==> src/rtl/infix_to_postfix_converter_if.sv <==
// Request/result bundle for the shunting-yard converter: the requester drives start
// and the tagged infix array; the converter returns postfix, status and stack debug.
interface infix_to_postfix_converter_if #(
  parameter int N = 13,
  parameter int W = 16
);
  logic                       start;
  logic [1:0][N-1:0][W-1:0]   infix;
  logic [1:0][N-1:0][W-1:0]   postfix;
  logic [$clog2(N+1)-1:0]     count;
  logic                       busy;
  logic                       done;
  logic                       error;
  logic [W-1:0]               token;
  logic [W-1:0]               top;
  logic [W-1:0]               opcode;
  logic [W-1:0]               input_data;
  logic [W-1:0]               output_data;

  modport master (
    output start, infix,
    input  postfix, count, busy, done, error, token, top, opcode, input_data, output_data
  );

  modport slave (
    input  start, infix,
    output postfix, count, busy, done, error, token, top, opcode, input_data, output_data
  );
endinterface

==> src/rtl/infix_to_postfix_converter.sv <==
// Sequential shunting-yard converter: one stack action per cycle turns a tagged infix
// token array into postfix order, then drains the operator stack.
module infix_to_postfix_converter #(
  parameter int N = 13,
  parameter int W = 16
) (
  input logic                    CLK,
  input logic                    RST,
  infix_to_postfix_converter_if.slave bus
);
  localparam int CW = $clog2(N + 1);
  localparam int IW = (N > 1) ? $clog2(N) : 1;

  localparam logic [W-1:0]  OP_ADD   = W'(43);
  localparam logic [W-1:0]  OP_SUB   = W'(45);
  localparam logic [W-1:0]  OP_MUL   = W'(42);
  localparam logic [W-1:0]  OP_DIV   = W'(47);
  localparam logic [W-1:0]  LPAREN   = W'(40);
  localparam logic [W-1:0]  RPAREN   = W'(41);
  localparam logic [W-1:0]  FLAG_OP  = W'(1);
  localparam logic [W-1:0]  OPC_PUSH = W'(1);
  localparam logic [W-1:0]  OPC_POP  = W'(2);
  localparam logic [CW-1:0] SLOTS    = CW'(N);
  localparam logic [IW-1:0] LAST_IDX = IW'(N - 1);

  typedef enum logic [1:0] {IDLE, SCAN, DRAIN, DONE} state_t;

  state_t                   state_q, state_d;
  logic [IW-1:0]            idx_q, idx_d;
  logic [CW-1:0]            count_q, count_d;
  logic [CW-1:0]            stackPtr_q, stackPtr_d;
  logic [N-1:0][W-1:0]      stack_q, stack_d;
  logic [1:0][N-1:0][W-1:0] postfix_q, postfix_d;
  logic                     error_q, error_d;
  logic                     busy_q, done_q;
  logic [W-1:0]             token_q, token_d;
  logic [W-1:0]             top_q, top_d;
  logic [W-1:0]             opcode_q, opcode_d;
  logic [W-1:0]             pushData_q, pushData_d;
  logic [W-1:0]             popData_q, popData_d;

  logic [W-1:0]  curVal, topVal, pushVal, emitVal, emitFlag;
  logic          curIsOp, doPush, doPop, doEmit, advance;
  logic [CW-1:0] topIdx;
  logic          unusedFlagBits;

  // '(' and unknown codes rank 0 so an incoming operator never pops past a paren.
  function automatic logic [1:0] prec(input logic [W-1:0] v);
    if (v == OP_ADD || v == OP_SUB)      return 2'd1;
    else if (v == OP_MUL || v == OP_DIV) return 2'd2;
    else                                 return 2'd0;
  endfunction

  assign curVal         = bus.infix[0][idx_q];
  assign curIsOp        = bus.infix[1][idx_q][0];
  assign unusedFlagBits = ^bus.infix[1];
  assign topIdx         = stackPtr_q - CW'(1);
  assign topVal         = (stackPtr_q == '0) ? '0 : stack_q[topIdx];

  always_comb begin
    state_d    = state_q;
    idx_d      = idx_q;
    count_d    = count_q;
    stackPtr_d = stackPtr_q;
    stack_d    = stack_q;
    postfix_d  = postfix_q;
    error_d    = error_q;
    opcode_d   = '0;
    pushData_d = '0;
    popData_d  = '0;
    doPush     = 1'b0;
    doPop      = 1'b0;
    doEmit     = 1'b0;
    advance    = 1'b0;
    pushVal    = '0;
    emitVal    = '0;
    emitFlag   = '0;

    if (bus.start) begin
      state_d    = SCAN;
      idx_d      = '0;
      count_d    = '0;
      stackPtr_d = '0;
      stack_d    = '0;
      postfix_d  = '0;
      error_d    = 1'b0;
    end else begin
      unique case (state_q)
        SCAN: begin
          if (!curIsOp) begin
            doEmit  = 1'b1;
            emitVal = curVal;
            advance = 1'b1;
          end else if (curVal == '0) begin
            state_d = DRAIN;
          end else if (curVal == LPAREN) begin
            doPush  = 1'b1;
            pushVal = curVal;
            advance = 1'b1;
          end else if (curVal == RPAREN) begin
            if (stackPtr_q == '0) begin
              error_d = 1'b1;
              advance = 1'b1;
            end else if (topVal == LPAREN) begin
              doPop   = 1'b1;
              advance = 1'b1;
            end else begin
              doPop    = 1'b1;
              doEmit   = 1'b1;
              emitVal  = topVal;
              emitFlag = FLAG_OP;
            end
          end else if (prec(curVal) != 2'd0) begin
            if (prec(topVal) >= prec(curVal)) begin
              doPop    = 1'b1;
              doEmit   = 1'b1;
              emitVal  = topVal;
              emitFlag = FLAG_OP;
            end else begin
              doPush  = 1'b1;
              pushVal = curVal;
              advance = 1'b1;
            end
          end else begin
            error_d = 1'b1;
            advance = 1'b1;
          end
        end
        DRAIN: begin
          if (stackPtr_q == '0) begin
            state_d = DONE;
          end else begin
            doPop = 1'b1;
            if (topVal == LPAREN) begin
              error_d = 1'b1;
            end else begin
              doEmit   = 1'b1;
              emitVal  = topVal;
              emitFlag = FLAG_OP;
            end
          end
        end
        default: ;
      endcase

      if (advance) begin
        if (idx_q == LAST_IDX) state_d = DRAIN;
        else                   idx_d   = idx_q + IW'(1);
      end

      if (doPop) begin
        stack_d[topIdx] = '0;
        stackPtr_d      = topIdx;
        opcode_d        = OPC_POP;
        popData_d       = topVal;
      end

      // A push onto a full stack is dropped and flagged rather than wrapping.
      if (doPush) begin
        if (stackPtr_q == SLOTS) begin
          error_d = 1'b1;
        end else begin
          stack_d[stackPtr_q] = pushVal;
          stackPtr_d          = stackPtr_q + CW'(1);
          opcode_d            = OPC_PUSH;
          pushData_d          = pushVal;
        end
      end

      if (doEmit && count_q != SLOTS) begin
        postfix_d[0][count_q] = emitVal;
        postfix_d[1][count_q] = emitFlag;
        count_d               = count_q + CW'(1);
      end
    end

    token_d = (state_d == SCAN) ? bus.infix[0][idx_d] : '0;
    top_d   = (stackPtr_d == '0) ? '0 : stack_d[stackPtr_d - CW'(1)];
  end

  always_ff @(posedge CLK or posedge RST) begin
    if (RST) begin
      state_q    <= IDLE;
      idx_q      <= '0;
      count_q    <= '0;
      stackPtr_q <= '0;
      stack_q    <= '0;
      postfix_q  <= '0;
      error_q    <= 1'b0;
      busy_q     <= 1'b0;
      done_q     <= 1'b0;
      token_q    <= '0;
      top_q      <= '0;
      opcode_q   <= '0;
      pushData_q <= '0;
      popData_q  <= '0;
    end else begin
      state_q    <= state_d;
      idx_q      <= idx_d;
      count_q    <= count_d;
      stackPtr_q <= stackPtr_d;
      stack_q    <= stack_d;
      postfix_q  <= postfix_d;
      error_q    <= error_d;
      busy_q     <= (state_d == SCAN) || (state_d == DRAIN);
      done_q     <= (state_d == DONE);
      token_q    <= token_d;
      top_q      <= top_d;
      opcode_q   <= opcode_d;
      pushData_q <= pushData_d;
      popData_q  <= popData_d;
    end
  end

  assign bus.postfix     = postfix_q;
  assign bus.count       = count_q;
  assign bus.busy        = busy_q;
  assign bus.done        = done_q;
  assign bus.error       = error_q;
  assign bus.token       = token_q;
  assign bus.top         = top_q;
  assign bus.opcode      = opcode_q;
  assign bus.input_data  = pushData_q;
  assign bus.output_data = popData_q;
endmodule

==> src/flat_wrapper.sv <==
// flat-port wrapper written by rule: the top's interface ports become plain ports
module infix_to_postfix_converter_flat 
#(
  parameter int N = 13,
  parameter int W = 16
)
  (CLK, RST, bus_start, bus_infix, bus_postfix, bus_count, bus_busy, bus_done, bus_error, bus_token, bus_top, bus_opcode, bus_input_data, bus_output_data);
  infix_to_postfix_converter_if #(.N(N), .W(W)) bus_i ();
  input logic CLK;
  input logic RST;
  input wire logic [$bits(bus_i.start)-1:0] bus_start;
  input wire logic [$bits(bus_i.infix)-1:0] bus_infix;
  output wire logic [$bits(bus_i.postfix)-1:0] bus_postfix;
  output wire logic [$bits(bus_i.count)-1:0] bus_count;
  output wire logic [$bits(bus_i.busy)-1:0] bus_busy;
  output wire logic [$bits(bus_i.done)-1:0] bus_done;
  output wire logic [$bits(bus_i.error)-1:0] bus_error;
  output wire logic [$bits(bus_i.token)-1:0] bus_token;
  output wire logic [$bits(bus_i.top)-1:0] bus_top;
  output wire logic [$bits(bus_i.opcode)-1:0] bus_opcode;
  output wire logic [$bits(bus_i.input_data)-1:0] bus_input_data;
  output wire logic [$bits(bus_i.output_data)-1:0] bus_output_data;
  assign bus_i.start = bus_start;
  assign bus_i.infix = bus_infix;
  assign bus_postfix = bus_i.postfix;
  assign bus_count = bus_i.count;
  assign bus_busy = bus_i.busy;
  assign bus_done = bus_i.done;
  assign bus_error = bus_i.error;
  assign bus_token = bus_i.token;
  assign bus_top = bus_i.top;
  assign bus_opcode = bus_i.opcode;
  assign bus_input_data = bus_i.input_data;
  assign bus_output_data = bus_i.output_data;
  infix_to_postfix_converter #(.N(N), .W(W)) u_core (.CLK(CLK), .RST(RST), .bus(bus_i));
endmodule
==> config.mk <==
export PLATFORM = ihp-sg13g2
export DESIGN_NAME = infix_to_postfix_converter_flat
export DESIGN_NICKNAME = d
export VERILOG_FILES = /design/src/rtl/infix_to_postfix_converter_if.sv /design/src/rtl/infix_to_postfix_converter.sv /design/src/flat_wrapper.sv
export SDC_FILE = /design/constraint.sdc
export NUM_CORES = 1
export LEC_CHECK = 0
export BUFFER_PORTS_ARGS = -buffer_cell sg13g2_buf_1
export CORE_ASPECT_RATIO = 0.9
export CORE_MARGIN = 18
export CORE_UTILIZATION = 50
export CTS_CLUSTER_DIAMETER = 100
export CTS_CLUSTER_SIZE = 8
export DETAILED_ROUTE_END_ITERATION = 12
export PLACE_DENSITY_LB_ADDON = 0.05
export SLEW_MARGIN = 20
export SYNTH_ARGS = -nofsm -noshare
export SYNTH_HDL_FRONTEND = slang
export SYNTH_SLANG_ARGS = --single-unit
export TNS_END_PERCENT = 10
==> constraint.sdc <==
create_clock -name CLK -period 12.5 [get_ports CLK]
set_input_delay 2.5 -clock CLK [delete_from_list [all_inputs] [get_ports CLK]]
set_output_delay 2.5 -clock CLK [all_outputs]
set_load 0.02 [all_outputs]
==> results of run 1 <==
-- logic make-up after synthesis --
kind of cell	after synthesis	synth area share, %
simple gates	1129	18.56
xor+xnor	5	0.1384
flops	499	46.60
other cells	1	0.01384
compound gates	671	12.99
buf+inv	640	11.15
mux	210	10.54
-- routing by layer --
metal,part of all wire (%),routed length [um],up-vias
Metal3,51,82500,1261
Metal2,43,69450,12997
Metal1,-,-,12203
Metal4,6.0,9700,49
Metal5,0.52,852,-
-- where the power goes --
group,switching (mW),internal [mW]
logic,0.228,0.100
clock network,0.495,0.965
registers,0.00938,2.19
-- per-stage QoR --
| step | cell area [um2] | instances | setup WS [ns] |
|---|---|---|---|
| 4_1_cts | 58650 | 3751 | 6.156 |
| 3_3_place_gp | 54870 | 3666 | 5.820 |
| 2_1_floorplan | 54050 | 3374 | 1.412 |
| 5_1_grt | 58650 | 3751 | 5.792 |
| 6_report | 58650 | 3751 | 5.868 |
| 3_5_place_dp | 54870 | 3666 | 5.757 |
-- cell usage after synthesis, types with 37 or more instances --
| cell | count | share of area (%) |
|---|---|---|
| a21oi_1 | 148 | 2.6 |
| a221oi_1 | 72 | 2.0 |
| a22oi_1 | 102 | 2.1 |
| and2_1 | 201 | 3.5 |
| buf_1 | 351 | 4.9 |
| buf_2 | 109 | 1.9 |
| buf_4 | 86 | 2.4 |
| dfrbpq_1 | 499 | 47 |
| inv_1 | 55 | 0.57 |
| mux2_1 | 123 | 4.3 |
| mux4_1 | 86 | 6.2 |
| nand2_1 | 419 | 5.8 |
| nand3_1 | 127 | 2.2 |
| nand4_1 | 59 | 1.2 |
| nor2_1 | 122 | 1.7 |
| nor3_1 | 37 | 0.64 |
| o21ai_1 | 309 | 5.3 |
-- worst paths after layout --
path	endpoint	slack [ns]	start
max in group asynchronous	u_core.bus.postfix[120]$_DFFE_PP0P_	7.78	RST
hold / removal	u_core.bus.postfix[36]$_DFFE_PP0P_	0.28	u_core.bus.postfix[36]$_DFFE_PP0P_
setup / recovery	u_core.bus.top[14]$_DFF_PP0_	5.87	bus_infix[50]
min in group asynchronous	u_core.stack_q[205]$_DFF_PP0_	2.52	RST
setup reg to reg	u_core.bus.top[14]$_DFF_PP0_	6.64	u_core.stackPtr_q[1]$_DFF_PP0_
hold reg to reg	u_core.bus.postfix[36]$_DFFE_PP0P_	0.28	u_core.bus.postfix[36]$_DFFE_PP0P_
-- tightest hold or removal path: cells and delay by family, from the launching register on --
family	cells	cell delay (ns)
AOI/OAI and AO/OA	1	0.04
DFF	1	0.17
and+or+nand+nor	1	0.03
-- flip-flops by register name, indices dropped and copies added, names as in the netlist, 2 cells and up --
| name | count |
|---|---|
| u_core.bus.postfix | 221 |
| u_core.stack_q | 208 |
| u_core.bus.output_data | 16 |
| u_core.bus.token | 16 |
| u_core.bus.top | 16 |
| u_core.bus.count | 4 |
| u_core.idx_q | 4 |
| u_core.stackPtr_q | 4 |
| u_core.bus.input_data | 3 |
| u_core.bus.opcode | 2 |
| u_core.state_q | 2 |
-- layout make-up --
cell class | count | area share, %
sequential | 499 | 41.68
multi-input combinational | 2015 | 37.78
timing repair buffer | 867 | 10.73
clock buffer | 84 | 6.423
tie | 220 | 2.723
inverter | 65 | 0.6466
clock inverter | 1 | 0.01238
-- cell usage in the layout (no fill, tap or decap), drive strengths merged --
cell type and n:
buf 951, dfrbpq 499, nand2 421, o21ai 309, tielo 220, and2 201, a21oi 153, nand3 127
nor2 126, mux2 124, a22oi 102, mux4 86, a221oi 72, inv 66, nand4 59, nor3 39
a21o 35, nor2b 30, nand2b 26, nor4 24, and3 22, or2 20, or3 12, nand3b 10
and4 7, or4 5, xnor2 5
==> impl_metrics.ini, run 1 <==
[clock_network]
insertion_delay_ns = 0.33
cts_hold_buf = 0
cts.clk_slew.worst_paths_ns = 0.02
clockRootBuffer = buf_16
cts_setup_buffers = 0
cts.sinks = 499
cts_buffer_depth = 3
h-tree-depth = 4
cts_resized = 0
cts_tree = done
cts_buffers = 81

[sta]
rsz0062_at_grt = no
setup_viol = 0
fin_crit_ns = 6.632
fin_tns_setup_ns = 0
period_share_pct = 53.05
drv_fanout = 1
max_freq_ghz = 0.1508
finalHoldViolCount = 0
relSlewSlack_pct = 57.41
hold-worst-slack_ns = 0.2787
worst_pin_slew_ns = 1.068
skew_ns = 0.01340
drv_slew = 0

[setup_path]
critPathRequiredTime_ns = 12.69
cp_common_cell = buf_1
critical_path_arrival_ns = 6.83
crit_path_start_kind = primary input
path_cells = buf_1 > mux4_1 > mux2_1 > a221oi_1 > buf_1 > inv_1 > mux2_1 > nand4_1 > buf_1 > nor4_2 > buf_1 > buf_1 > o21ai_1 > a21oi_1 > nor3_1 > nor3_2 > nor2_1 > buf_1 > buf_1 > buf_1 > a221oi_1 > a21oi_1
path_depth = 22
critical-path-top-delay-family = buffers and inverters
r2r_cells = 20
path_buf_inv = 9
path_max_fanout = 8
crit_type = primary input to register
crit_path_end_kind = register
cpPeakStageDelay_ns = 0.83
cp_slowest_cell = nor3_1

[die]
pin_count = 922
die-area_mm2 = 0.1296
die_y_um = 343.3
rows = 81
tap_cells = 0
initial_core_util_pct = 50.27
die_w_um = 377.4
coreArea_mm2 = 0.1043

[global_routing]
use_metal3_pct = 28.57
grt_pass1_vias = 27035
grt_use_metal2_pct = 33.91
grt_max_degree = 17
grt_pass1_wl_mm = 228.7
grtUsagemetal4_pct = 1.042
grt-ovfl-total = 0
track_usage_pct = 15.80
antenna_found_initial = 0
top_usage_layer = Metal2

[power]
p_per_area_mw_per_mm2 = 67.99
p_leak_nw = 3183
finalPower_mw = 3.987
ir_drop_mv = 2.843

[finish]
diodes = 0
area_growth_syn_to_layout_pct = 11.79
multi_input_area_mm2 = 0.02216
ff_latch_area_mm2 = 0.02445
fill_cells = 5582
fin_util_pct = 56.20
drive_above_1_share_pct = 3.093
final_net_count = 4168

[synthesis]
synthFlopType = dfrbpq_1
netlist_instances = 3155
syn_avg_cell_area_um2 = 16.63
ys_ff_latch = 499
ys_warn_count = 1
synth_seq_area_share_pct = 46.60
synth_cell_types = 38
synth_area_mm2 = 0.05246

[route]
drt_iter0_markers = 2207
first_pass_iters = 5
vias = 26510
viasPerCell = 7.067
detail_route.wl_per_cell_um = 43.32
ant_nets = 0
drcViolationCount = 0
wirelength_mm = 162.5

[worst_hold_path]
hold_path_class = register to register
hold_depth = 2

[status]
status = complete, but fails checks
violations = max-fanout violations

[flow_run]
max_cap_violations = 0

[placed_design]
port_buffers = 506
dp_hpwl_mm = 133.1
gp_congestion = 0.6594
(Power assumes the default switching activity.)
==> run 2: changes to the inputs <==
- clock period: 12.5 -> 6.5 ns (I/O delays scaled with it)
==> run 2 against run 1 <==
Effect of this change: the flow still finishes with violations (max-fanout violations); first-iteration DRC count is 2.2% lower; design area hardly changed; non-clock buffer count is 2 higher; combinational power is 91% higher; hold slack better by 0.0012 ns; die area stayed put; flip-flop and latch count stayed put; clock power is 92% higher; largest cell class unchanged.
==> impl_metrics.ini, run 2 (synthesized netlist as in run 1, its figures left out) <==
[finish]
ff_latch_area_mm2 = 0.02445
diodes = 0
area_growth_syn_to_layout_pct = 11.82
final_net_count = 4170
fin_util_pct = 56.21
fill_cells = 5642
multi_input_area_mm2 = 0.02216
largest_reg_flops = 221
final_common_cell = buf_1
drive_above_1_share_pct = 3.065
final_cell_mix = buf_1, dfrbpq_1, nand2_1, o21ai_1, tielo

[placed_design]
gp_congestion = 0.6512
dp_hpwl_mm = 133.0
port_buffers = 506

[global_routing]
grt-ovfl-total = 0
track_usage_pct = 15.72
grt_pass1_wl_mm = 227.6
antenna_found_initial = 2
grt_max_degree = 17
grt_pass1_vias = 26555

[setup_path]
crit_type = register to register
path_max_fanout = 8
crit_path_end_kind = register
rr_startpoint = u_core.stackPtr_q[1]$_DFF_PP0_
r2r_cells = 20
critPathRequiredTime_ns = 6.66
critical_path_arrival_ns = 5.17
r2r-end = u_core.bus.token[9]$_DFF_PP0_
r2r_slack_ns = 1.49
crit_path_start_kind = register

[clock_network]
cts_buffer_depth = 3
cts_resized = 0
cts_setup_buffers = 0
insertion_delay_ns = 0.35
cts.clk_slew.worst_paths_ns = 0.02
h-tree-depth = 4
clockRootBuffer = buf_16
cts.sinks = 499
cts_hold_buf = 0
cts_tree = done
cts_buffers = 81

[power]
p_leak_nw = 3170
ir_drop_mv = 2.900
switching_share_pct = 18.31
p_per_area_mw_per_mm2 = 130.5
p_clk_share_pct = 36.6
power.share.combinational_pct = 8.2
switchingPower_mw = 1.402
p_seq_share_pct = 55.2
internal_power_mw = 6.252

[sta]
fin_crit_ns = 5.010
relSlewSlack_pct = 54.67
setup_viol = 0
finalHoldViolCount = 0
drv_fanout = 1
drv_slew = 0
worst_pin_slew_ns = 1.137
max_freq_ghz = 0.1996
fin_tns_setup_ns = 0
rsz0062_at_grt = no
period_share_pct = 77.08
skew_ns = 0.03804

[worst_hold_path]
hold_path_class = register to register
worstHoldStart = u_core.stack_q[13]$_DFF_PP0_
worstHoldEndpoint = u_core.stack_q[13]$_DFF_PP0_
hold_depth = 2

[die]
pin_count = 922
initial_core_util_pct = 50.27
die_y_um = 343.3
die-area_mm2 = 0.1296
tap_cells = 0
rows = 81
coreArea_mm2 = 0.1043
die_w_um = 377.4

[route]
first_pass_iters = 5
viasPerCell = 6.999
drcViolationCount = 0
drt_iter0_markers = 2159
wirelength_mm = 161.3
ant_nets = 0
vias = 26262
detail_route.wl_per_cell_um = 42.98

[flow_run]
max_cap_violations = 0

[status]
violations = max-fanout violations
status = complete, but fails checks
==> run 2: cell count changes in the layout (fill, tap and decap cells not counted), sizes merged <==
cell,before,now
buf,951,952
==> run 2: worst max path at each step <==
stage	start	end	depth (start not counted)
after floorplan	RST	u_core.bus.busy$_DFF_PP0_	1
after global placement	bus_infix[114]	u_core.bus.token[3]$_DFF_PP0_	19
after detailed placement	bus_infix[98]	u_core.bus.token[3]$_DFF_PP0_	19
after CTS	u_core.stackPtr_q[1]$_DFF_PP0_	u_core.bus.token[9]$_DFF_PP0_	20
after global routing	u_core.stackPtr_q[1]$_DFF_PP0_	u_core.bus.token[9]$_DFF_PP0_	20
final	u_core.stackPtr_q[1]$_DFF_PP0_	u_core.bus.token[9]$_DFF_PP0_	20
==> run 2: cell type report <==
class,instances,area share (%)
multi-input cells,2015,37.77
tie cells,220,2.722
clock buffers,83,6.418
clock inverters,1,0.009280
repair buffers,869,10.75
inverters,65,0.6496
flip-flops and latches,499,41.67
==> run 2: stage by stage <==
step / hold WS, ns / instances / setup slack (ns) / power, mW / area [um2]
after CTS: 0.2815 / 3752 / 1.608 / 7.648 / 58660
after detailed placement: 0.2747 / 3668 / 1.353 / 4.872 / 54890
after global routing: 0.2884 / 3752 / 1.219 / 7.820 / 58660
after global placement: 0.2682 / 3668 / 1.390 / 4.864 / 54890
final: 0.2799 / 3752 / 1.490 / 7.657 / 58660
after floorplan: 0.2578 / 3374 / 0.7759 / 4.738 / 54050
==> run 2: per-layer routing <==
layer	track usage, %	routed length [um]
Metal3	28.20	81670
Metal4	0.8789	9597
Metal5	0.1282	626
Metal2	34.24	69380
==> run 2: power by group through the flow <==
stage          Sequential, mW  Combinational [mW]  Clock (mW)
5_1_grt                  4.23               0.676        2.92
6_report                 4.23               0.629        2.80
2_1_floorplan            4.31               0.424           0
4_1_cts                  4.23               0.614        2.81
3_3_place_gp             4.26               0.605           0
3_5_place_dp             4.26               0.612           0
==> run 2: critical path: stages (launching register included) <==
cell	delay, ns
dfrbpq_1	0.29
buf_1	0.26
buf_1	0.28
buf_1	0.35
mux2_1	0.18
a221oi_1	0.07
nor3_1	0.19
a221oi_1	0.19
or4_1	0.33
or4_1	0.29
nor4_1	0.27
nor4_1	0.11
buf_1	0.16
mux2_1	0.26
nand2_1	0.28
inv_2	0.22
buf_1	0.22
buf_1	0.30
mux4_1	0.30
a22oi_1	0.12
o21ai_1	0.17
==> run 3: changes to the inputs <==
- clock period: 6.5 -> 4.8 ns (I/O delays scaled with it)
==> run 3 against run 2 <==
Effect of this change: the run still ends with max-fanout violations unresolved; wire length is 1.4% higher; global-route usage is 0.19 points higher; total power is 35% higher; cell count is 2.2% higher; worst setup slack worse by 1.2 ns; maximum frequency is 11% higher; largest power group unchanged; clock power is 35% higher; die area stayed put; flip-flop and latch count stayed put; hold slack better by 0.0010 ns; design area is 1.3% higher; critical path type unchanged.
==> impl_metrics.ini, run 3 (synthesized netlist as in run 1, its figures left out) <==
[sta]
fin_crit_ns = 4.534
period_share_pct = 94.45
fin_tns_setup_ns = 0
worst_pin_slew_ns = 0.7237
relSlewSlack_pct = 71.14
max_freq_ghz = 0.2206
rsz0062_at_grt = no
finalHoldViolCount = 0
drv_slew = 0
setup_viol = 0
drv_fanout = 1
skew_ns = 0.01993

[global_routing]
grt_pass1_vias = 26952
grt_pass1_wl_mm = 230.2
grt_max_degree = 17
antenna_found_initial = 0
track_usage_pct = 15.91
grt-ovfl-total = 0

[finish]
final_cell_mix = buf_1, dfrbpq_1, nand2_1, o21ai_1, tielo
final_common_cell = buf_1
final_net_count = 4252
area_growth_syn_to_layout_pct = 13.30
fin_util_pct = 56.96
diodes = 0
drive_above_1_share_pct = 4.069
largest_reg_flops = 221

[route]
viasPerCell = 6.934
ant_nets = 0
detail_route.wl_per_cell_um = 42.64
first_pass_iters = 5
wirelength_mm = 163.5
drcViolationCount = 0
vias = 26586
drt_iter0_markers = 2015

[die]
pin_count = 922
die-area_mm2 = 0.1296
tap_cells = 0
coreArea_mm2 = 0.1043
initial_core_util_pct = 50.27
rows = 81
die_w_um = 377.4
die_y_um = 343.3

[clock_network]
cts.sinks = 499
cts.clk_slew.worst_paths_ns = 0.02
cts_buffers = 81
cts_hold_buf = 0
cts_buffer_depth = 3
insertion_delay_ns = 0.34
h-tree-depth = 4
clockRootBuffer = buf_16
cts_tree = done

[setup_path]
path_cells = buf_1 > nor2b_1 > buf_1 > buf_1 > a221oi_1 > a21o_1 > a22oi_1 > or3_1 > or4_1 > or4_1 > nand2_2 > buf_1 > a221oi_1 > buf_2 > nand2_1 > mux2_1 > o21ai_1 > nand4_1 > o21ai_1
critPathRequiredTime_ns = 5.00
path_buf_inv = 5
cpPeakStageDelay_ns = 0.65
crit_type = register to register
crit_path_start_kind = register
path_max_fanout = 8
critical-path-top-delay-family = compound AO/OA/AOI/OAI gates
crit_path_end_kind = register
cp_slowest_cell = a221oi_1
critical_path_arrival_ns = 4.73
cp_common_cell = buf_1

[power]
p_leak_nw = 3129
ir_drop_mv = 4.879
p_per_area_mw_per_mm2 = 174.5

[placed_design]
dp_hpwl_mm = 134.8
gp_congestion = 0.6637
port_buffers = 506

[flow_run]
max_cap_violations = 0

[worst_hold_path]
hold_path_class = register to register

[status]
violations = max-fanout violations
status = complete, but fails checks
[run 3: changes by cell type in the layout (fill, tap and decap cells not counted), moves of 4 or more]
cell   change
buf_1     +43
buf_2     +29
buf_4      +6
buf_8      +4
[run 3: what timing repair did]
item,4_1_cts,5_1_grt
hold endpoints to repair,0,0
resized for setup,0,2
setup buffers,0,0
endpoints found under the setup margin,0,13
[run 3: per-layer routing]
metal   track usage, %  part of all wire, %  wire length (um)  vias up
Metal1               -                    -                 -    12369
Metal2           34.14                   43             71010    12998
Metal3           28.93                   51             83180     1172
Metal4           1.046                  5.4              8867       47
Metal5         0.01831                 0.26               426        -
[run 3: tightest hold or removal path, stage by stage (launching register included)]
cell      delay, ns
dfrbpq_1       0.17
nand2_1        0.04
o21ai_1        0.04
[run 3: cell type report]
cell class	count	area, um2
Sequential cell	499	24450
Clock inverter	1	5.443
Clock buffer	83	3765
Tie cell	220	1597
Multi-Input combinational cell	2015	22170
Inverter	65	384.7
Fill cell	5643	44910
Timing Repair Buffer	951	7063
[run 3: where the power goes]
part | switching (mW) | total [mW] | internal, mW
logic | 0.603 | 0.869 | 0.266
clock network | 1.27 | 3.78 | 2.51
registers | 0.0257 | 5.72 | 5.69
total | 1.90 | 10.4 | 8.47
[run 3: per-stage QoR]
stage / total power [mW] / hold slack, ns / area (um2) / setup WS, ns / cells
6_report: 10.37 / 0.2809 / 59430 / 0.2664 / 3834
5_1_grt: 10.59 / 0.2897 / 59430 / 0.05309 / 3834
4_1_cts: 10.35 / 0.2822 / 59420 / 0.3430 / 3834
3_5_place_dp: 6.608 / 0.2758 / 55650 / 0.2352 / 3750
3_3_place_gp: 6.599 / 0.2697 / 55640 / 0.2454 / 3749
2_1_floorplan: 6.378 / 0.2578 / 54050 / 1.470 / 3374
[run 3: final timing paths]
check / endpoint / slack (ns) / start / cells past startpoint
worst max-delay path: u_core.bus.top[12]$_DFF_PP0_ / 0.27 / u_core.stackPtr_q[1]$_DFF_PP0_ / 19
worst min-delay path: u_core.bus.postfix[76]$_DFFE_PP0P_ / 0.28 / u_core.bus.postfix[76]$_DFFE_PP0P_ / 2
worst max register to register: u_core.bus.top[12]$_DFF_PP0_ / 0.27 / u_core.stackPtr_q[1]$_DFF_PP0_ / 19
worst min register to register: u_core.bus.postfix[76]$_DFFE_PP0P_ / 0.28 / u_core.bus.postfix[76]$_DFFE_PP0P_ / 2
max in group asynchronous: u_core.bus.token[2]$_DFF_PP0_ / 2.63 / RST / 7
min in group asynchronous: u_core.bus.postfix[39]$_DFFE_PP0P_ / 0.89 / RST / 2
